$ cat src/rtl/truth_table_sweeper_pkg.sv
// Shared types and helpers for the truth-table sweeper: FSM states, row geometry,
// and the row-to-table-bit mapping (row 000 lands in the MSB).
package truth_table_pkg;

  localparam int unsigned ROWS  = 8;
  localparam int unsigned IDX_W = 3;

  typedef enum logic [1:0] {
    IDLE,
    SETTLE,
    SAMPLE,
    FINISH
  } state_t;

  function automatic logic [IDX_W-1:0] row_to_bit(input logic [IDX_W-1:0] r);
    return IDX_W'(ROWS - 1) - r;
  endfunction

endpackage

$ cat src/rtl/truth_table_sweeper_if.sv
// Control, stimulus and result signals between the sweeper and its environment.
interface truth_table_sweeper_if;
  import truth_table_pkg::*;

  logic            start;
  logic            abort;
  logic            dut_out;
  logic            in1;
  logic            in2;
  logic            in3;
  logic            busy;
  logic            done;
  logic [ROWS-1:0] table_out;
  logic            match;
  logic [ROWS-1:0] mismatch_mask;

  modport master (
    output start, abort, dut_out,
    input  in1, in2, in3, busy, done, table_out, match, mismatch_mask
  );

  modport slave (
    input  start, abort, dut_out,
    output in1, in2, in3, busy, done, table_out, match, mismatch_mask
  );

endinterface

$ cat src/rtl/truth_table_sweeper_settle_timer.sv
// Settle-window counter: clears on request, counts up while enabled, flags the last cycle.
module settle_timer #(
  parameter int unsigned SETTLE_CYCLES = 4,
  parameter int unsigned CNT_W         = 8
) (
  input  logic clk,
  input  logic rst,
  input  logic clr,
  input  logic en,
  output logic tc_c
);

  logic [CNT_W-1:0] cnt;

  always_ff @(posedge clk or posedge rst) begin
    if (rst) begin
      cnt <= '0;
    end else if (clr) begin
      cnt <= '0;
    end else if (en) begin
      cnt <= cnt + CNT_W'(1);
    end
  end

  assign tc_c = (cnt == CNT_W'(SETTLE_CYCLES - 1));

endmodule

$ cat src/rtl/truth_table_sweeper.sv
// Walks a 3-input function through all 8 rows, samples its output after a settle
// window per row, and compares the measured truth table with an expected code.
module truth_table_sweeper
  import truth_table_pkg::*;
#(
  parameter int unsigned     SETTLE_CYCLES = 4,
  parameter logic [ROWS-1:0] EXPECTED      = 8'h28,
  parameter int unsigned     CNT_W         = 8
) (
  input  logic                 clk,
  input  logic                 rst,
  truth_table_sweeper_if.slave bus
);

  state_t          state, state_d;
  logic [IDX_W-1:0] row, row_d;
  logic [IDX_W-1:0] ins, ins_d;
  logic            busy_q, busy_d;
  logic            done_q, done_d;
  logic [ROWS-1:0] tbl, tbl_d;
  logic            match_q, match_d;
  logic [ROWS-1:0] mask, mask_d;
  logic            timer_clr_c, timer_en_c, tc_c;

  settle_timer #(
    .SETTLE_CYCLES(SETTLE_CYCLES),
    .CNT_W        (CNT_W)
  ) u_timer (
    .clk (clk),
    .rst (rst),
    .clr (timer_clr_c),
    .en  (timer_en_c),
    .tc_c(tc_c)
  );

  // State and all outputs registered together.
  always_ff @(posedge clk or posedge rst) begin
    if (rst) begin
      state   <= IDLE;
      row     <= '0;
      ins     <= '0;
      busy_q  <= 1'b0;
      done_q  <= 1'b0;
      tbl     <= '0;
      match_q <= 1'b0;
      mask    <= '0;
    end else begin
      state   <= state_d;
      row     <= row_d;
      ins     <= ins_d;
      busy_q  <= busy_d;
      done_q  <= done_d;
      tbl     <= tbl_d;
      match_q <= match_d;
      mask    <= mask_d;
    end
  end

  always_comb begin
    state_d     = state;
    row_d       = row;
    ins_d       = ins;
    busy_d      = busy_q;
    done_d      = 1'b0;
    tbl_d       = tbl;
    match_d     = match_q;
    mask_d      = mask;
    timer_clr_c = 1'b1;
    timer_en_c  = 1'b0;

    case (state)
      IDLE: begin
        ins_d = '0;
        if (bus.start) begin
          state_d = SETTLE;
          row_d   = '0;
          busy_d  = 1'b1;
          tbl_d   = '0;
          match_d = 1'b0;
          mask_d  = '0;
        end
      end
      SETTLE: begin
        timer_en_c  = 1'b1;
        timer_clr_c = tc_c;
        if (tc_c) state_d = SAMPLE;
      end
      SAMPLE: begin
        tbl_d[row_to_bit(row)] = bus.dut_out;
        if (row == IDX_W'(ROWS - 1)) begin
          state_d = FINISH;
          ins_d   = '0;
          match_d = (tbl_d == EXPECTED);
          mask_d  = tbl_d ^ EXPECTED;
          done_d  = 1'b1;
        end else begin
          state_d = SETTLE;
          row_d   = row + IDX_W'(1);
          ins_d   = row_d;
        end
      end
      FINISH: begin
        state_d = IDLE;
        row_d   = '0;
        ins_d   = '0;
        busy_d  = 1'b0;
      end
      default: state_d = IDLE;
    endcase

    // Abort wins over start and over a pending sample; partial table is kept.
    if (bus.abort && (state != IDLE)) begin
      state_d     = IDLE;
      row_d       = '0;
      ins_d       = '0;
      busy_d      = 1'b0;
      done_d      = 1'b0;
      tbl_d       = tbl;
      match_d     = match_q;
      mask_d      = mask;
      timer_clr_c = 1'b1;
      timer_en_c  = 1'b0;
    end
  end

  assign {bus.in1, bus.in2, bus.in3} = ins;
  assign bus.busy          = busy_q;
  assign bus.done          = done_q;
  assign bus.table_out     = tbl;
  assign bus.match         = match_q;
  assign bus.mismatch_mask = mask;

endmodule

$ cat src/flat_wrapper.sv
// flat-port wrapper written by rule: the top's interface ports become plain ports
module truth_table_sweeper_flat import truth_table_pkg::*;
#(
  parameter int unsigned     SETTLE_CYCLES = 4,
  parameter logic [ROWS-1:0] EXPECTED      = 8'h28,
  parameter int unsigned     CNT_W         = 8
)
  (clk, rst, bus_start, bus_abort, bus_dut_out, bus_in1, bus_in2, bus_in3, bus_busy, bus_done, bus_table_out, bus_match, bus_mismatch_mask);
  truth_table_sweeper_if bus_i ();
  input  logic clk;
  input  logic rst;
  input wire logic [$bits(bus_i.start)-1:0] bus_start;
  input wire logic [$bits(bus_i.abort)-1:0] bus_abort;
  input wire logic [$bits(bus_i.dut_out)-1:0] bus_dut_out;
  output wire logic [$bits(bus_i.in1)-1:0] bus_in1;
  output wire logic [$bits(bus_i.in2)-1:0] bus_in2;
  output wire logic [$bits(bus_i.in3)-1:0] bus_in3;
  output wire logic [$bits(bus_i.busy)-1:0] bus_busy;
  output wire logic [$bits(bus_i.done)-1:0] bus_done;
  output wire logic [$bits(bus_i.table_out)-1:0] bus_table_out;
  output wire logic [$bits(bus_i.match)-1:0] bus_match;
  output wire logic [$bits(bus_i.mismatch_mask)-1:0] bus_mismatch_mask;
  assign bus_i.start = bus_start;
  assign bus_i.abort = bus_abort;
  assign bus_i.dut_out = bus_dut_out;
  assign bus_in1 = bus_i.in1;
  assign bus_in2 = bus_i.in2;
  assign bus_in3 = bus_i.in3;
  assign bus_busy = bus_i.busy;
  assign bus_done = bus_i.done;
  assign bus_table_out = bus_i.table_out;
  assign bus_match = bus_i.match;
  assign bus_mismatch_mask = bus_i.mismatch_mask;
  truth_table_sweeper #(.SETTLE_CYCLES(SETTLE_CYCLES), .EXPECTED(EXPECTED), .CNT_W(CNT_W)) u_core (.clk(clk), .rst(rst), .bus(bus_i));
endmodule
$ cat config.mk
export PLATFORM = asap7
export DESIGN_NAME = truth_table_sweeper_flat
export DESIGN_NICKNAME = d
export VERILOG_FILES = /design/src/rtl/truth_table_sweeper_pkg.sv /design/src/rtl/truth_table_sweeper_if.sv /design/src/rtl/truth_table_sweeper_settle_timer.sv /design/src/rtl/truth_table_sweeper.sv /design/src/flat_wrapper.sv
export SDC_FILE = /design/constraint.sdc
export NUM_CORES = 1
export LEC_CHECK = 0
export BUFFER_PORTS_ARGS = -buffer_cell BUFx2_ASAP7_75t_R
export CAP_MARGIN = 40
export CORE_ASPECT_RATIO = 1.1
export CORE_UTILIZATION = 55
export CORNER = WC
export DETAILED_ROUTE_END_ITERATION = 6
export PLACE_DENSITY = 0.81
export SYNTH_ARGS = -nofsm -noshare
export SYNTH_HDL_FRONTEND = slang
export SYNTH_SLANG_ARGS = --single-unit
$ cat constraint.sdc
# times in ps, capacitances in fF
create_clock -name clk -period 700 [get_ports clk]
set_clock_uncertainty 10 [all_clocks]
set_input_delay 140 -clock clk [delete_from_list [all_inputs] [get_ports clk]]
set_output_delay 140 -clock clk [all_outputs]
set_load 1 [all_outputs]
$ cat asap7_excerpts/config.mk
# Some lines of asap7/config.mk
# The design's config.mk overrides what is set with ?=.
export DONT_USE_CELLS          = *x1p*_ASAP7* *xp*_ASAP7*
export DONT_USE_CELLS          += SDF* ICG*
export IO_PLACER_H             ?= M4
export IO_PLACER_V             ?= M5
export MIN_ROUTING_LAYER       ?= M2
export MIN_CLK_ROUTING_LAYER   ?= M4
export MAX_ROUTING_LAYER       ?= M7
$ cat asap7_excerpts/tech.lef
# Some lines of asap7/lef/asap7_tech_1x_201209.lef
LAYER M1
  TYPE ROUTING ;
  DIRECTION VERTICAL ;
  PITCH 0.036 ;
  WIDTH 0.018 ;
END M1
LAYER M2
  TYPE ROUTING ;
  DIRECTION HORIZONTAL ;
  WIDTH 0.018 ;
  PITCH 0.045 0.036 ;
END M2
LAYER M3
  TYPE ROUTING ;
  DIRECTION VERTICAL ;
  PITCH 0.036 ;
  WIDTH 0.018 ;
END M3
LAYER M4
  TYPE ROUTING ;
  DIRECTION HORIZONTAL ;
  PITCH 0.048 ;
  WIDTH 0.024 ;
END M4
LAYER M5
  TYPE ROUTING ;
  DIRECTION VERTICAL ;
  PITCH 0.048 ;
  WIDTH 0.024 ;
END M5
LAYER M6
  TYPE ROUTING ;
  DIRECTION HORIZONTAL ;
  PITCH 0.064 ;
  WIDTH 0.032 ;
END M6
LAYER M7
  TYPE ROUTING ;
  DIRECTION VERTICAL ;
  PITCH 0.064 ;
  WIDTH 0.032 ;
  TYPE ROUTING ;
  DIRECTION VERTICAL ;
END M7
# Some lines of asap7/lef/asap7sc7p5t_28_R_1x_220121a.lef
SITE asap7sc7p5t
  CLASS CORE ;
  SIZE 0.054 BY 0.270 ;
END asap7sc7p5t
$ cat asap7_excerpts/setRC.tcl
# Some lines of asap7/setRC.tcl
# Resistance in kohm and capacitance in fF, per um of wire. Final timing uses extracted values instead.
set_layer_rc -layer M2 -resistance 4.62311E-02 -capacitance 1.84542E-01
set_layer_rc -layer M3 -resistance 3.63251E-02 -capacitance 1.53955E-01
set_layer_rc -layer M4 -resistance 2.03083E-02 -capacitance 1.89434E-01
set_layer_rc -layer M5 -resistance 1.93005E-02 -capacitance 1.71593E-01
set_layer_rc -layer M6 -resistance 1.18619E-02 -capacitance 1.76146E-01
set_layer_rc -layer M7 -resistance 1.25311E-02 -capacitance 1.47030E-01
set_wire_rc -signal -resistance 3.23151E-02 -capacitance 1.73323E-01
set_wire_rc -clock -resistance 5.13971E-02 -capacitance 1.44549E-01
$ cat asap7_excerpts/cells.lib
/* Excerpt of the cell library that the flow read, with its values unchanged. It holds, for a
   selection of cell families, the type with the most total area after synthesis of the first run.
   It also covers part of the worst setup path after synthesis of the first run. Some of that path's
   arcs have their delay table, with only the index points near the path's slews and loads. Where
   several tables fit an arc's edges, the slowest sets its delay; tables that set no delay on this
   path are left out. The other tables are samples, cut to their first index points. Units and
   nominal conditions, the same in each file, are given once. Everything else is left out. */
/* asap7/lib/NLDM/asap7sc7p5t_AO_RVT_SS_nldm_211120.lib.gz */
library (asap7sc7p5t_AO_RVT_SS_nldm_211120) {
  delay_model : table_lookup;
  capacitive_load_unit (1,ff);
  leakage_power_unit : "1pW";
  time_unit : "1ps";
  voltage_unit : "1V";
  nom_temperature : 100;
  nom_voltage : 0.63;
  operating_conditions (PVT_0P63V_100C) {
    process : 1;
    temperature : 100;
    voltage : 0.63;
  }
  lu_table_template (delay_template_7x7_x1) {
    variable_1 : input_net_transition;
    variable_2 : total_output_net_capacitance;
  }
  cell (AO21x1_ASAP7_75t_R) {
    area : 0.08748;
    leakage_power () {
      value : 1595.57;
    }
    pin (Y) {
      direction : output;
      function : "(A1 * A2) + (B)";
      timing () {
        related_pin : "A2";
        timing_sense : positive_unate;
        timing_type : combinational;
        cell_fall (delay_template_7x7_x1) {
          index_1 ("10, 20");
          index_2 ("0.72, 1.44, 2.88");
          values ( \
            "29.8134, 34.3991, 42.2846", \
            "32.7014, 37.2763, 45.1823" \
          );
        }
      }
    }
    pin (A1) {
      direction : input;
      capacitance : 0.514506;
    }
    pin (A2) {
      direction : input;
      capacitance : 0.528252;
    }
    pin (B) {
      direction : input;
      capacitance : 0.529141;
    }
  }
  cell (AO31x2_ASAP7_75t_R) {
    area : 0.23328;
    pin (Y) {
      direction : output;
      function : "(A1 * A2 * A3) + (B)";
      timing () {
        related_pin : "A1";
        timing_sense : positive_unate;
        timing_type : combinational;
        cell_rise (delay_template_7x7_x1) {
          index_1 ("20, 40");
          index_2 ("1.44, 2.88, 5.76");
          values ( \
            "34.2396, 39.9936, 50.1091", \
            "40.0748, 45.8327, 55.9359" \
          );
        }
      }
    }
    pin (A1) {
      direction : input;
      capacitance : 1.02485;
    }
    pin (A2) {
      direction : input;
      capacitance : 0.952211;
    }
    pin (A3) {
      direction : input;
      capacitance : 0.942882;
    }
    pin (B) {
      direction : input;
      capacitance : 0.85922;
    }
  }
  cell (AOI21x1_ASAP7_75t_R) {
    area : 0.11664;
    pin (Y) {
      direction : output;
      function : "(!A1 * !B) + (!A2 * !B)";
      timing () {
        related_pin : "B";
        timing_sense : negative_unate;
        timing_type : combinational;
        when : "(A1 * !A2)";
        cell_rise (delay_template_7x7_x1) {
          index_1 ("10, 20");
          index_2 ("5.76, 11.52, 23.04");
          values ( \
            "48.9096, 85.3163, 158.189", \
            "51.896, 88.2735, 161.183" \
          );
        }
      }
    }
    pin (A1) {
      direction : input;
      capacitance : 1.02945;
    }
    pin (A2) {
      direction : input;
      capacitance : 0.885352;
    }
    pin (B) {
      direction : input;
      capacitance : 1.06635;
    }
  }
}
/* asap7/lib/NLDM/asap7sc7p5t_INVBUF_RVT_SS_nldm_220122.lib.gz */
library (asap7sc7p5t_INVBUF_RVT_SS_nldm_211120) {
  lu_table_template (delay_template_7x7_x1) {
    variable_1 : input_net_transition;
    variable_2 : total_output_net_capacitance;
  }
  cell (BUFx6f_ASAP7_75t_R) {
    area : 0.1458;
    pin (Y) {
      direction : output;
      function : "A";
      timing () {
        related_pin : "A";
        timing_sense : positive_unate;
        timing_type : combinational;
        cell_rise (delay_template_7x7_x1) {
          index_1 ("80, 160");
          index_2 ("5.76, 11.52");
          values ( \
            "45.89, 52.7456", \
            "59.2984, 66.3618" \
          );
        }
        cell_fall (delay_template_7x7_x1) {
          index_1 ("5, 10, 20");
          index_2 ("2.88, 5.76, 11.52");
          values ( \
            "23.4347, 26.8166, 32.4494", \
            "25.3251, 28.6431, 34.2268", \
            "28.8082, 32.1925, 37.8381" \
          );
        }
      }
    }
    pin (A) {
      direction : input;
      capacitance : 1.11924;
    }
  }
  cell (INVx1_ASAP7_75t_R) {
    area : 0.04374;
    leakage_power () {
      value : 707.158;
    }
    pin (Y) {
      direction : output;
      function : "!A";
    }
    pin (A) {
      direction : input;
      capacitance : 0.578766;
    }
  }
}
/* asap7/lib/NLDM/asap7sc7p5t_SEQ_RVT_SS_nldm_220123.lib */
library (asap7sc7p5t_SEQ_RVT_SS_nldm_220123) {
  power_lut_template (passive_power_template_7x1) {
    variable_1 : input_transition_time;
  }
  cell (DFFASRHQNx1_ASAP7_75t_R) {
    area : 0.37908;
    leakage_power () {
      value : 4004.39;
    }
    pin (QN) {
      direction : output;
      function : "IQN";
    }
    pin (CLK) {
      direction : input;
      capacitance : 0.433982;
      internal_power () {
        when : "(!D * !RESETN * !SETN * !QN)";
        rise_power (passive_power_template_7x1) {
          index_1 ("5, 10, 20");
          values ( \
            "0.212268, 0.210696, 0.208206" \
          );
        }
      }
    }
    pin (D) {
      direction : input;
      capacitance : 0.527811;
    }
    pin (RESETN) {
      direction : input;
      capacitance : 0.704025;
    }
    pin (SETN) {
      direction : input;
      capacitance : 1.02641;
    }
    ff (IQN,IQNN) {
      clear : "!SETN";
      clocked_on : "CLK";
      next_state : "!D";
      preset : "!RESETN";
    }
  }
}
/* asap7/lib/NLDM/asap7sc7p5t_SIMPLE_RVT_SS_nldm_211120.lib.gz */
library (asap7sc7p5t_SIMPLE_RVT_SS_nldm_211120) {
  lu_table_template (delay_template_7x7_x1) {
    variable_1 : input_net_transition;
    variable_2 : total_output_net_capacitance;
  }
  cell (AND2x2_ASAP7_75t_R) {
    area : 0.08748;
    leakage_power () {
      value : 2258.46;
    }
    pin (Y) {
      direction : output;
      function : "(A * B)";
    }
    pin (A) {
      direction : input;
      capacitance : 0.447496;
    }
    pin (B) {
      direction : input;
      capacitance : 0.490388;
    }
  }
  cell (NAND2x1_ASAP7_75t_R) {
    area : 0.08748;
    leakage_power () {
      value : 1019.9;
    }
    pin (Y) {
      direction : output;
      function : "(!A) + (!B)";
    }
    pin (A) {
      direction : input;
      capacitance : 0.924899;
    }
    pin (B) {
      direction : input;
      capacitance : 0.924444;
    }
  }
  cell (OR2x2_ASAP7_75t_R) {
    area : 0.08748;
    pin (Y) {
      direction : output;
      function : "(A) + (B)";
      timing () {
        related_pin : "B";
        timing_sense : positive_unate;
        timing_type : combinational;
        cell_fall (delay_template_7x7_x1) {
          index_1 ("5, 10, 20");
          index_2 ("1.44, 2.88, 5.76");
          values ( \
            "34.7275, 39.9326, 48.5445", \
            "35.9717, 41.1937, 49.8034", \
            "38.7949, 44.0292, 52.6406" \
          );
        }
      }
    }
    pin (A) {
      direction : input;
      capacitance : 0.473034;
    }
    pin (B) {
      direction : input;
      capacitance : 0.486821;
    }
  }
}
# [After elaboration in Yosys (flattened, before gate mapping)]
# Cells that the tools add are included.
[classes] magnitude_cmp=2 bitwise=2 n_div=0 mux=34 n_eq_ne=11 n_reduce_logical=15 shifts=0 n_mul=0 add_sub_neg=3
[op_table] op="$mux W8" count=4
[op_table] op="$pmux W8 S2" count=2
[op_table] op="$mux W3" count=5
[op_table] op="$mux W1" count=12
[op_table] op="$pmux W3 S3" count=1
[op_table] op="$add A8 B1 Y8 const B" count=1
[op_table] op="$bwmux W8" count=1
[op_table] op="$eq A8 B2 Y1 const B" count=1
[op_table] op="$eq A8 B6 Y1 const B" count=1
[op_table] op="$mux W2" count=4
[op_table] op="$pmux W2 S4" count=1
[op_table] op="$pmux W3 S2" count=1
[op_table] op="$reduce_and A3 Y1" count=2
[op_table] op="$reduce_bool A2 Y1" count=3
[op_table] op="$reduce_bool A3 Y1" count=2
[op_table] op="$eq A2 B2 Y1 const B" count=2
[op_table] op="$lt A3 B4 Y1 const B" count=1
[op_table] op="$pmux W1 S2" count=2
[op_table] op="$reduce_and A2 Y1" count=2
[op_table] op="$reduce_and A4 Y1" count=1
[op_table] op="$reduce_bool A4 Y1" count=1
[op_table] op="$add A3 B1 Y3 const B" count=1
[op_table] op="$demux W1 S3" count=1
[op_table] op="$eq A3 B3 Y1 const B" count=1
[op_table] op="other kinds (13)" count=14
[word_totals] ramBits=0 mem_count=0 inputBits=5 latchBits=0 word_cells=76 out_inout_bits=22 rom_bits=0 ff_bits=35

# [Logic depth before layout (Yosys ltp)]
# Gate-level depths: netlist of the first run.
[depth] word_depth=9 mapped_depth=7 mapped_depth_nobuf=5

# [Hierarchy]
# From an unflattened synthesis of the first run, not the netlist that was laid out.
[hier_totals] hier_cells=208 area_unflattened_um2=28.708
[modules_own_cells] mod="truth_table_sweeper" instances=1 seq_area_each_um2=10.235 cells_per_inst=169 area_per_inst_um2=22.657
[modules_own_cells] mod="settle_timer" instances=1 seq_area_each_um2=3.033 cells_per_inst=39 area_per_inst_um2=6.051

# [Worst setup path after synthesis of the first run]
# OpenSTA, ideal clock, no wires.
[synth_path] kind="input-to-reg" start="input port bus_abort" end="register u_core.match_q, in the netlist u_core.bus.match" cell_stages=6 n_path_buf=2 t_arrival_ps=385.4 path_slack_ps=270.1 required_time_ps=655.5 setup_ps=34.5 path_cell_list="OR2x2 AO21x1 BUFx6f AOI21x1 BUFx6f AO31x2"
[synth_between] elab_chain_len=3
[synth_lines] element="start: declaration" line_no="flat_wrapper.sv:13" text="input wire logic [$bits(bus_i.abort)-1:0] bus_abort;"
[synth_lines] element="$logic_and A1 B1 Y1" line_no="truth_table_sweeper.sv:112" text="if (bus.abort && (state != IDLE)) begin"
[synth_lines] element="$not A1 Y1 (no line)"
[synth_lines] element="$reduce_and A4 Y1 (no line)"
[synth_lines] element="end signal: assignment" line_no="truth_table_sweeper.sv:54" text="match_q <= match_d;"
[synth_lines] element="end: declaration" line_no="truth_table_sweeper.sv:21" text="logic match_q, match_d;"
# Every way passes these cells.
# A chain may end at the register's enable or synchronous reset.

# [Worst setup path after layout of the first run]
[layout_path] start="register u_core.state[1]" end="register u_core.match_q, in the netlist u_core.bus.match"
[layout_between] elab_chain_len=4 elab_cells_between_ends=10 classes_between="eq/ne (3); mux (1); bitwise (1); reduce/logical (5)"
[layout_lines] element="start: declaration" line_no="truth_table_sweeper.sv:15" text="state_t state, state_d;"
[layout_lines] element="start signal: assignment" line_no="truth_table_sweeper.sv:48" text="state <= state_d;"
[layout_lines] element="parallel branches: the longest is 4 deep, another holds $reduce_and A4 Y1"
# Several ways; the timed one is not identified.

# [Cells and area after synthesis of the first run, for the excerpt's cell types]
[synth_cells_by_type] cell_type="DFFASRHQNx1" count=35 total_area_um2=13.268
[synth_cells_by_type] cell_type="INVx1" count=31 total_area_um2=1.356
[synth_cells_by_type] cell_type="AO21x1" count=14 total_area_um2=1.225
[synth_cells_by_type] cell_type="NAND2x1" count=14 total_area_um2=1.225
[synth_cells_by_type] cell_type="AND2x2" count=12 total_area_um2=1.050
[synth_cells_by_type] cell_type="BUFx6f" count=3 total_area_um2=0.437
[synth_cells_by_type] cell_type="OR2x2" count=5 total_area_um2=0.437
[synth_cells_by_type] cell_type="AO31x2" count=1 total_area_um2=0.233
[synth_cells_by_type] cell_type="AOI21x1" count=2 total_area_um2=0.233
[synth_cells_by_type] cell_type="other types (19)" count=86 total_area_um2=8.486
[synth_cells_by_type] cell_type="total" count=203 total_area_um2=27.950

# [Worst setup path after synthesis of the first run, arc by arc]
# OpenSTA, ideal clock, no wires.
[synth_path_start] kind="input-to-reg" input_arrival_ps=140.0
[synth_path_arcs] cell_type="OR2x2" arc="B->Y" edges="fall->fall" input_slew_ps=0.0 output_load_fF=0.53 arc_delay_ps=30.2
[synth_path_arcs] cell_type="AO21x1" arc="A2->Y" edges="fall->fall" input_slew_ps=13.1 output_load_fF=1.12 arc_delay_ps=33.2
[synth_path_arcs] cell_type="BUFx6f" arc="A->Y" edges="fall->fall" input_slew_ps=19.1 output_load_fF=5.43 arc_delay_ps=31.5
[synth_path_arcs] cell_type="AOI21x1" arc="B->Y" edges="fall->rise" input_slew_ps=16.5 output_load_fF=7.75 arc_delay_ps=63.4
[synth_path_arcs] cell_type="BUFx6f" arc="A->Y" edges="rise->rise" input_slew_ps=119.1 output_load_fF=7.37 arc_delay_ps=54.4
[synth_path_arcs] cell_type="AO31x2" arc="A1->Y" edges="rise->rise" input_slew_ps=27.2 output_load_fF=0.53 arc_delay_ps=32.7
[synth_capture] t_arrival_ps=385.4 required_time_ps=655.5 path_slack_ps=270.1

==> reports/results.tsv, run 1 <==
metric	value	unit
largest net degree at the start of global routing	36	
antenna viol nets, final	0	
Tot Pwr	113	uW
CP Max Fanout	10	
share of cells above drive strength 1	28.0	%
Routed WL	475	um
Sum Neg Setup Slack	0	ps
status	complete, no violations	
clock latency on the worst-skew pair	77	ps
Slew @ Worst Pin	233	ps
clock root cell	BUFx2	
GRT Total Usage	7.55	%
crit path time final	473	ps
GP Congestion	0.499	
RSZ-0062 raised after global routing	false	
WP data arrival	513	ps
Syn-to-layout area delta	16.5	%
drt wl/cell	1.53	um
Remaining DRCs	0	
hold crit path type	reg -> reg	
M4 wire length	43	um
Hold Violations, Final	0	
Netlist cell types	28	
vias in the first global route	1821	
Post-DP Area	31.8	um2
Placeable Area	49.2	um2
drt pass-1 iters	4	
Setup crit end kind	flop	
first-pass GRT wire length	806	um
vias per cell	6.29	
Final setup viols	0	
pwr/cell area	3460	nW/um2
Slew Viols, Final	0	
FP Rows	27	
I/O pin count	27	
commonest non-fill, non-tap cells in the layout	DFFASRHQNx1, TIEHIx1, BUFx2	
CP Launch Type	flop	
CTS tree	built	
Initial Utilization	56.8	%
Max-Cap Viols	0	
ANT cells	0	
Die H	9.48	um
Synth top area share	47.5	%
CTS buffer count	5	
fmax	2120	MHz
Seq/Total Area, Yosys	47.5	%
Tcrit/Tclk final	67.5	%
DIE AREA	83.4	um2
M3 Wirelength	237	um
Clock Sinks	35	
Bufs on Longest Clock Path	2	
Ys Warns	1	
worst setup margin	227	ps
HPWL after detailed placement	365	um
Avg Cell Area, Syn	0.138	um2
Slew HR	27.3	%
CP required	741	ps
nets@finish	262	
asr flop ratio synth	100	%
Post-CTS Setup Bufs	0	
Syn Inst Count	203	
htree depth	2	
cell taking the most area after synthesis	DFFASRHQNx1	
Max IR drop VDD	0.776	mV
dominant cells by area after synthesis	DFFASRHQNx1, INVx1, AO21x1	
Post-Syn Area	28.0	um2
Synth Register Bits	35	
port bufs	26	
Leakage	0.352	uW
gr ovfl total	0	
fin area	32.6	um2
Min Hold Slack	72.1	ps
WS Path Type	reg -> reg	
WL M2	178	um
initial DRC count	58	
Placement Setup Slack	213	ps
PostCTS Resize Cnt	0	
Clock transition at path regs	49	ps
Post-synth top flop	DFFASRHQNx1	
routed vias	1956	
CTS Hold Bufs	0	
DIE WIDTH	8.80	um
-- per-layer routing --
metal  share of wire, %  global-route usage [%]
M7                    0                       0
M2                   37                    16.1
M3                   50                    15.7
M5                  3.2                    2.68
M6                    0                       0
M4                  9.1                    2.38
-- logic make-up (layout without fill, tap and decap cells) --
family	after synthesis	count (layout)	synth area share, %
buffers and inverters	46	66	9.49
AND/OR/NAND/NOR	73	73	23.6
adder cells (fa/ha/maj)	1	1	0.469
XOR/XNOR	3	3	1.72
AO/OA/AOI/OAI	44	44	17.1
other	1	35	0.156
flip-flops	35	35	47.5
-- final timing paths --
check	startpoint	to	depth (start not counted)	slack (ps)
worst max-delay path	u_core.state[1]$_DFFE_PP0P_	u_core.bus.match$_DFFE_PP0P_	6	227
worst min-delay path	u_core.bus.mismatch_mask[7]$_DFFE_PP0P_	u_core.bus.mismatch_mask[7]$_DFFE_PP0P_	1	72
worst max register to register	u_core.state[1]$_DFFE_PP0P_	u_core.bus.match$_DFFE_PP0P_	6	227
worst min register to register	u_core.bus.mismatch_mask[7]$_DFFE_PP0P_	u_core.bus.mismatch_mask[7]$_DFFE_PP0P_	1	72
max in group asynchronous	rst	u_core.bus.table_out[1]$_DFFE_PP0P_	2	518
min in group asynchronous	rst	u_core.bus.busy$_DFFE_PP0P_	2	101
-- per-stage QoR --
| step | util, % | std cells |
|---|---|---|
| detailed placement | 64.7 | 304 |
| floorplan | - | 237 |
| global placement | 64.4 | 303 |
| finish | 66.2 | 311 |
| global route | 66.2 | 311 |
| CTS | 66.2 | 311 |
-- synthesized netlist by cell type (2+ instances only) --
library cell  instances
OA21x2                4
OR3x1                10
NAND2x1              14
AO32x1                7
AO21x2                4
DFFASRHQNx1          35
BUFx6f                3
AO21x1               14
AOI21x1               2
XOR2x2                3
OR2x2                 5
OAI21x1               6
INVx1                31
OA211x2               4
NOR2x1               12
AND2x2               12
BUFx2                11
OR4x1                 3
AND3x1               10
AND4x1                5
-- flip-flops by register name (all words and copies together), names as in the netlist, 2 cells and up --
name                      flops
u_core.bus.mismatch_mask      8
u_core.bus.table_out          8
u_core.ins                    3
u_core.row                    3
u_core.state                  2
u_core.u_timer.cnt            8
-- layout make-up --
class	count	area (um2)
Tap cell	54	1.57
Timing Repair Buffer	27	2.04
Sequential cell	35	13.3
Multi-Input combinational cell	121	12.0
Inverter	32	1.43
Tie cell	35	1.53
Fill cell	270	16.6
Clock buffer	7	0.744
-- where the power goes --
group / switching [uW] / internal, uW / leakage (uW) / total [uW]
registers: 7.36 / 36.2 / 0.0655 / 43.7
logic: 22.6 / 17.8 / 0.275 / 40.7
clock network: 14.2 / 14.1 / 0.0123 / 28.4
total: 44.3 / 68.2 / 0.352 / 113
-- critical path: stages (launching register included) --
cell and delay (ps):
DFFASRHQNx1 134, OR2x2 52, AO21x1 67, AOI21x1 70, BUFx6f 53, NOR2x1 20, AO31x2 37
No activity file was read; power rests on OpenSTA's default activity.
==> run 2, diff against run 1 <==
--- a/config.mk
+++ b/config.mk
@@ -8,10 +8,10 @@
 export BUFFER_PORTS_ARGS = -buffer_cell BUFx2_ASAP7_75t_R
 export CAP_MARGIN = 40
 export CORE_ASPECT_RATIO = 1.1
-export CORE_UTILIZATION = 55
+export CORE_UTILIZATION = 52
 export CORNER = WC
 export DETAILED_ROUTE_END_ITERATION = 6
-export PLACE_DENSITY = 0.81
+export PLACE_DENSITY = 0.8
 export SYNTH_ARGS = -nofsm -noshare
 export SYNTH_HDL_FRONTEND = slang
 export SYNTH_SLANG_ARGS = --single-unit
==> constraint.sdc (replaced) <==
# times in ps, capacitances in fF
create_clock -name clk -period 390 [get_ports clk]
set_clock_uncertainty 10 [all_clocks]
set_input_delay 78 -clock clk [delete_from_list [all_inputs] [get_ports clk]]
set_output_delay 78 -clock clk [all_outputs]
set_load 1 [all_outputs]
==> run 2 against run 1 <==
Net effect:
- power is 84% higher
- sequential cell count is the same
- sequential share of layout area decreased by 2.3 points
- core utilization decreased by 0.18 points
- clock-buffer cell count decreased by 2
- critical endpoint is now u_core.bus.mismatch_mask[4]$_DFFE_PP0P_
- register-to-register slack got worse by 230 ps
- hold slack worse by 45 ps
==> reports/results.tsv, run 2 (synthesis results as in run 1) <==
metric	value	unit	change
status	complete, no violations		
Sum Neg Setup Slack	0	ps	unchanged
pwr/cell area	6000	nW/um2	+73%
most common cell after layout, fill and taps aside	BUFx2		
Min Hold Slack	26.7	ps	-45.4 ps
Clock Sinks	35		unchanged
Routed WL	529	um	+11%
share of cells above drive strength 1	35.6	%	+7.5 points
WP data arrival	433	ps	-81 ps
M3 Wirelength	289	um	+22%
Slew @ Worst Pin	234	ps	+1.63 ps
clock latency on the worst-skew pair	81	ps	+4 ps
htree depth	2		unchanged
CP required	433	ps	-308 ps
Die H	9.69	um	+2.2%
WS Path Type	reg -> reg		
CTS tree	built		
vias per cell	6.09		-3.2%
initial DRC count	16		-72%
gr ovfl total	0		unchanged
Clock transition at path regs	51	ps	+2 ps
hold crit path type	in -> reg		
WL M2	176	um	-1.1%
CTS Hold Bufs	0		unchanged
nets@finish	288		+9.9%
CTS buffer count	5		unchanged
Final Non-Filler Cells	340		+9.3%
port bufs	26		unchanged
first-pass GRT wire length	860	um	+6.7%
I/O pin count	27		unchanged
antenna viol nets, final	0		unchanged
largest net degree at the start of global routing	36		unchanged
Hold Violations, Final	0		unchanged
clock root cell	BUFx2		
CP Launch Type	flop		
Tcrit/Tclk final	100	%	+32 points
Initial Utilization	53.5	%	-3.3 points
CP Max Fanout	6		-4
Placement Setup Slack	1.79	ps	-211 ps
Max IR drop VDD	1.64	mV	+110%
GP Congestion	0.519		+4.0%
Setup crit end kind	flop		
drt pass-1 iters	2		-2
DIE WIDTH	8.99	um	+2.2%
Placeable Area	52.3	um2	+6.2%
Syn-to-layout area delta	23.4	%	
Tot Pwr	207	uW	+84%
Leakage	0.390	uW	+11%
Bufs on Longest Clock Path	2		unchanged
slowest CP cell	DFFASRHQNx1		
hold path depth	2		+1
drt wl/cell	1.56	um	+1.9%
Max-Cap Viols	0		unchanged
R2R depth	6		unchanged
max incr delay on CP	133	ps	about the same
fmax	2570	MHz	+21%
GRT Total Usage	7.98	%	+0.43 points
routed vias	2070		+5.8%
M4 wire length	50	um	+16%
commonest non-fill, non-tap cells in the layout	BUFx2, DFFASRHQNx1, TIEHIx1		
DIE AREA	87.1	um2	+4.5%
FP Rows	28		+3.7%
Slew HR	26.8	%	-0.51 points
Slew Viols, Final	0		unchanged
cells along the critical path	BUFx3, OR2x2, OR3x1, AND2x2, NOR2x1, AO21x2		
ANT cells	0		unchanged
crit path time final	390	ps	-82.7 ps
Final setup viols	0		unchanged
Fillers	298		+10%
Remaining DRCs	0		unchanged
worst setup margin	0.152	ps	-227 ps
HPWL after detailed placement	409	um	+12%
RSZ-0062 raised after global routing	true		
Placed Instances	328		+7.9%
vias in the first global route	1912		+5.0%
run 2: cell types whose count changed in the layout (fill, tap and decap cells not counted):
| cell | delta |
|---|---|
| BUFx3 | +3 |
| INVx4 | +1 |
| NAND2x1 | -1 |
| BUFx8 | -1 |
| INVx3 | +2 |
| BUFx2 | +23 |
| NAND2x2 | +1 |
| BUFx10 | -1 |
| INVx2 | +1 |
| INVx1 | -1 |
run 2: per-layer routing:
| layer | track usage, % | vias to the layer above | share of wire (%) |
|---|---|---|---|
| M1 | - | 791 | - |
| M2 | 15.6 | 1126 | 33 |
| M3 | 18.0 | 134 | 55 |
| M4 | 2.80 | 19 | 9.5 |
| M5 | 2.10 | 0 | 2.3 |
| M6 | 0 | 0 | 0 |
| M7 | 0 | - | 0 |
run 2: power by group:
group | leakage, uW | total [uW] | internal (uW) | switching (uW)
sequential | 0.0655 | 72.1 | 65.0 | 7.10
combinational | 0.316 | 92.1 | 40.6 | 51.2
clock | 0.00825 | 42.8 | 13.1 | 29.7
run 2: path summary, 6_finish.rpt:
check	slack, ps	end	from
worst min register to register	73	u_core.bus.mismatch_mask[7]$_DFFE_PP0P_	u_core.bus.mismatch_mask[7]$_DFFE_PP0P_
worst min-delay path	27	u_core.bus.busy$_DFFE_PP0P_	bus_start
worst max register to register	0.2	u_core.bus.mismatch_mask[4]$_DFFE_PP0P_	u_core.row[0]$_DFFE_PP0P_
min in group asynchronous	36	u_core.bus.table_out[4]$_DFFE_PP0P_	rst
max in group asynchronous	272	u_core.bus.busy$_DFFE_PP0P_	rst
worst max-delay path	0.2	u_core.bus.mismatch_mask[4]$_DFFE_PP0P_	u_core.row[0]$_DFFE_PP0P_
run 2: cell type report:
cell class	count	area [um2]	share of cell area [%]
inverter	32	1.44	4.18
multi-input combinational	121	12.0	34.9
clock inverter	3	0.233	0.676
sequential	35	13.3	38.5
tap	56	1.63	4.73
timing repair buffer	53	3.98	11.5
tie	35	1.53	4.44
clock buffer	5	0.365	1.06
run 2: timing repair:
item,in CTS,in global routing
setup endpoints to repair,5,5
setup buffers,2,2
pin swaps,1,7
gates resized for setup,1,2
run 2: worst max-delay path: cells and delay by family (launching register included):
family / cells / cell delay (ps)
flops: 1 / 133
buf+inv: 1 / 55
simple gates: 4 / 134
compound gates: 1 / 32
run 2: metrics by stage:
stage | instance area (um2) | util [%]
2_1_floorplan | 29.4 | -
3_3_place_gp | 33.5 | 64.1
3_5_place_dp | 33.5 | 64.1
4_1_cts | 34.3 | 65.6
5_1_grt | 34.5 | 66.0
6_report | 34.5 | 66.0
==> run 3, diff against run 2 <==
--- a/config.mk
+++ b/config.mk
@@ -5,7 +5,7 @@
 export SDC_FILE = /design/constraint.sdc
 export NUM_CORES = 1
 export LEC_CHECK = 0
-export BUFFER_PORTS_ARGS = -buffer_cell BUFx2_ASAP7_75t_R
+export BUFFER_PORTS_ARGS = -buffer_cell BUFx3_ASAP7_75t_R
 export CAP_MARGIN = 40
 export CORE_ASPECT_RATIO = 1.1
 export CORE_UTILIZATION = 52
==> run 3 against run 2 <==
Net effect:
- fmax is 0.27% higher
- worst setup slack better by 1.0 ps
- register-to-register slack about the same
- global-route usage down 0.29 points
- critical path depth stayed put
- clock-buffer cell count did not move
- die area did not move
- critical endpoint is now u_core.bus.mismatch_mask[3]$_DFFE_PP0P_
==> reports/results.tsv, run 3 (synthesis results as in run 1) <==
metric	value	unit	change
status	complete, no violations		
HPWL after detailed placement	386	um	-5.8%
Hold Violations, Final	0		unchanged
Bufs on Longest Clock Path	2		unchanged
clock latency on the worst-skew pair	80	ps	about the same
Clock transition at path regs	52	ps	about the same
largest net degree at the start of global routing	36		unchanged
Slew Viols, Final	0		unchanged
vias in the first global route	1864		-2.5%
Syn-to-layout area delta	24.4	%	
share of cells above drive strength 1	35.3	%	-0.23 points
Final setup viols	0		unchanged
CTS tree	built		
CTS buffer count	5		unchanged
worst setup margin	1.20	ps	+1.05 ps
Initial Utilization	53.5	%	unchanged
fmax	2570	MHz	+0.27%
nets@finish	287		-0.35%
hold crit path type	in -> reg		
DIE WIDTH	8.99	um	unchanged
Tcrit/Tclk final	99.7	%	-0.27 points
first-pass GRT wire length	832	um	-3.3%
Routed WL	511	um	-3.4%
GP Congestion	0.527		+1.6%
routed vias	1991		-3.8%
crit path time final	389	ps	-1.05 ps
Placement Setup Slack	0.118	ps	-1.67 ps
CP required	427	ps	-6 ps
WS Path Type	reg -> reg		
port bufs	26		unchanged
GRT Total Usage	7.69	%	-0.29 points
drt wl/cell	1.51	um	-3.1%
commonest non-fill, non-tap cells in the layout	DFFASRHQNx1, TIEHIx1, INVx1, BUFx3, BUFx2		
pwr/cell area	6010	nW/um2	about the same
Placeable Area	52.3	um2	unchanged
Slew @ Worst Pin	228	ps	-6.02 ps
Setup crit end kind	flop		
gr ovfl total	0		unchanged
DIE AREA	87.1	um2	unchanged
utilization after layout	66.5	%	+0.50 points
vias per cell	5.87		-3.5%
WP data arrival	426	ps	-7 ps
RSZ-0062 raised after global routing	true		
Tot Pwr	209	uW	+0.81%
Max IR drop VDD	1.73	mV	+5.3%
Slew HR	28.7	%	+1.9 points
htree depth	2		unchanged
Max-Cap Viols	0		unchanged
Remaining DRCs	0		unchanged
FP Rows	28		unchanged
Clock Sinks	35		unchanged
clock root cell	BUFx2		
drt pass-1 iters	3		+1
antenna viol nets, final	0		unchanged
I/O pin count	27		unchanged
CP Launch Type	flop		
CP Max Fanout	17		+11
Leakage	0.411	uW	+5.5%
initial DRC count	37		+21
Die H	9.69	um	unchanged
ANT cells	0		unchanged
CTS Hold Bufs	0		unchanged
-- run 3: cell count changes in the layout (fill, tap and decap cells not counted) --
cell     delta
NAND2x1     +1
NAND2x2     -1
AO21x1      -1
AO21x2      +1
BUFx3      +26
BUFx2      -27
-- run 3: final timing paths --
path,depth (start not counted),endpoint,startpoint,slack [ps]
worst min-delay path,2,u_core.bus.busy$_DFFE_PP0P_,bus_start,21
worst min register to register,1,u_core.bus.mismatch_mask[7]$_DFFE_PP0P_,u_core.bus.mismatch_mask[7]$_DFFE_PP0P_,72
worst max-delay path,6,u_core.bus.mismatch_mask[3]$_DFFE_PP0P_,u_core.state[1]$_DFFE_PP0P_,1
min in group asynchronous,2,u_core.bus.mismatch_mask[4]$_DFFE_PP0P_,rst,34
worst max register to register,6,u_core.bus.mismatch_mask[3]$_DFFE_PP0P_,u_core.state[1]$_DFFE_PP0P_,1
max in group asynchronous,2,u_core.u_timer.cnt[2]$_DFF_PP0_,rst,280
-- run 3: power by group --
part	total [uW]	internal, uW	switching, uW
combinational	93.7	42.5	50.9
sequential	72.3	65.0	7.24
clock	42.8	13.1	29.7
total	209	121	87.8
-- run 3: layout make-up --
cell class | instances | area [um2]
Clock inverter | 3 | 0.233
Sequential cell | 35 | 13.3
Timing Repair Buffer | 52 | 4.29
Inverter | 32 | 1.44
Tie cell | 35 | 1.53
Multi-Input combinational cell | 121 | 12.0
Clock buffer | 5 | 0.365
Tap cell | 56 | 1.63
Fill cell | 284 | 17.5
-- run 3: what timing repair did --
action | CTS | global route
gates resized for setup | 3 | 1
setup buffers | 2 | 4
pin swaps | 0 | 4
endpoints found under the setup margin | 6 | 10
cloned | 0 | 0
-- run 3: per-layer routing --
| layer | wire (um) | up-vias | track usage, % |
|---|---|---|---|
| M6 | 0 | 0 | 0 |
| M4 | 42 | 16 | 2.37 |
| M1 | - | 788 | - |
| M3 | 270 | 99 | 16.6 |
| M5 | 17 | 0 | 2.82 |
| M2 | 181 | 1088 | 15.6 |
| M7 | 0 | - | 0 |
-- run 3: worst max-delay path, cell delays in order (launching register included) --
cell	delay, ps
DFFASRHQNx1	135
OR2x2	49
AO21x2	48
AOI21x1	26
BUFx6f	44
NAND2x1	22
OAI22x1	21
-- run 3: per-stage QoR --
stage	std cells	setup TNS [ps]	area, um2	hold WS [ps]
after floorplan	237	-171	29.4	69.1
after global placement	325	0	33.7	73.0
after detailed placement	325	0	33.7	74.9
after CTS	335	0	34.5	18.5
after global routing	339	-24.1	34.8	17.6
final	339	0	34.8	21.3
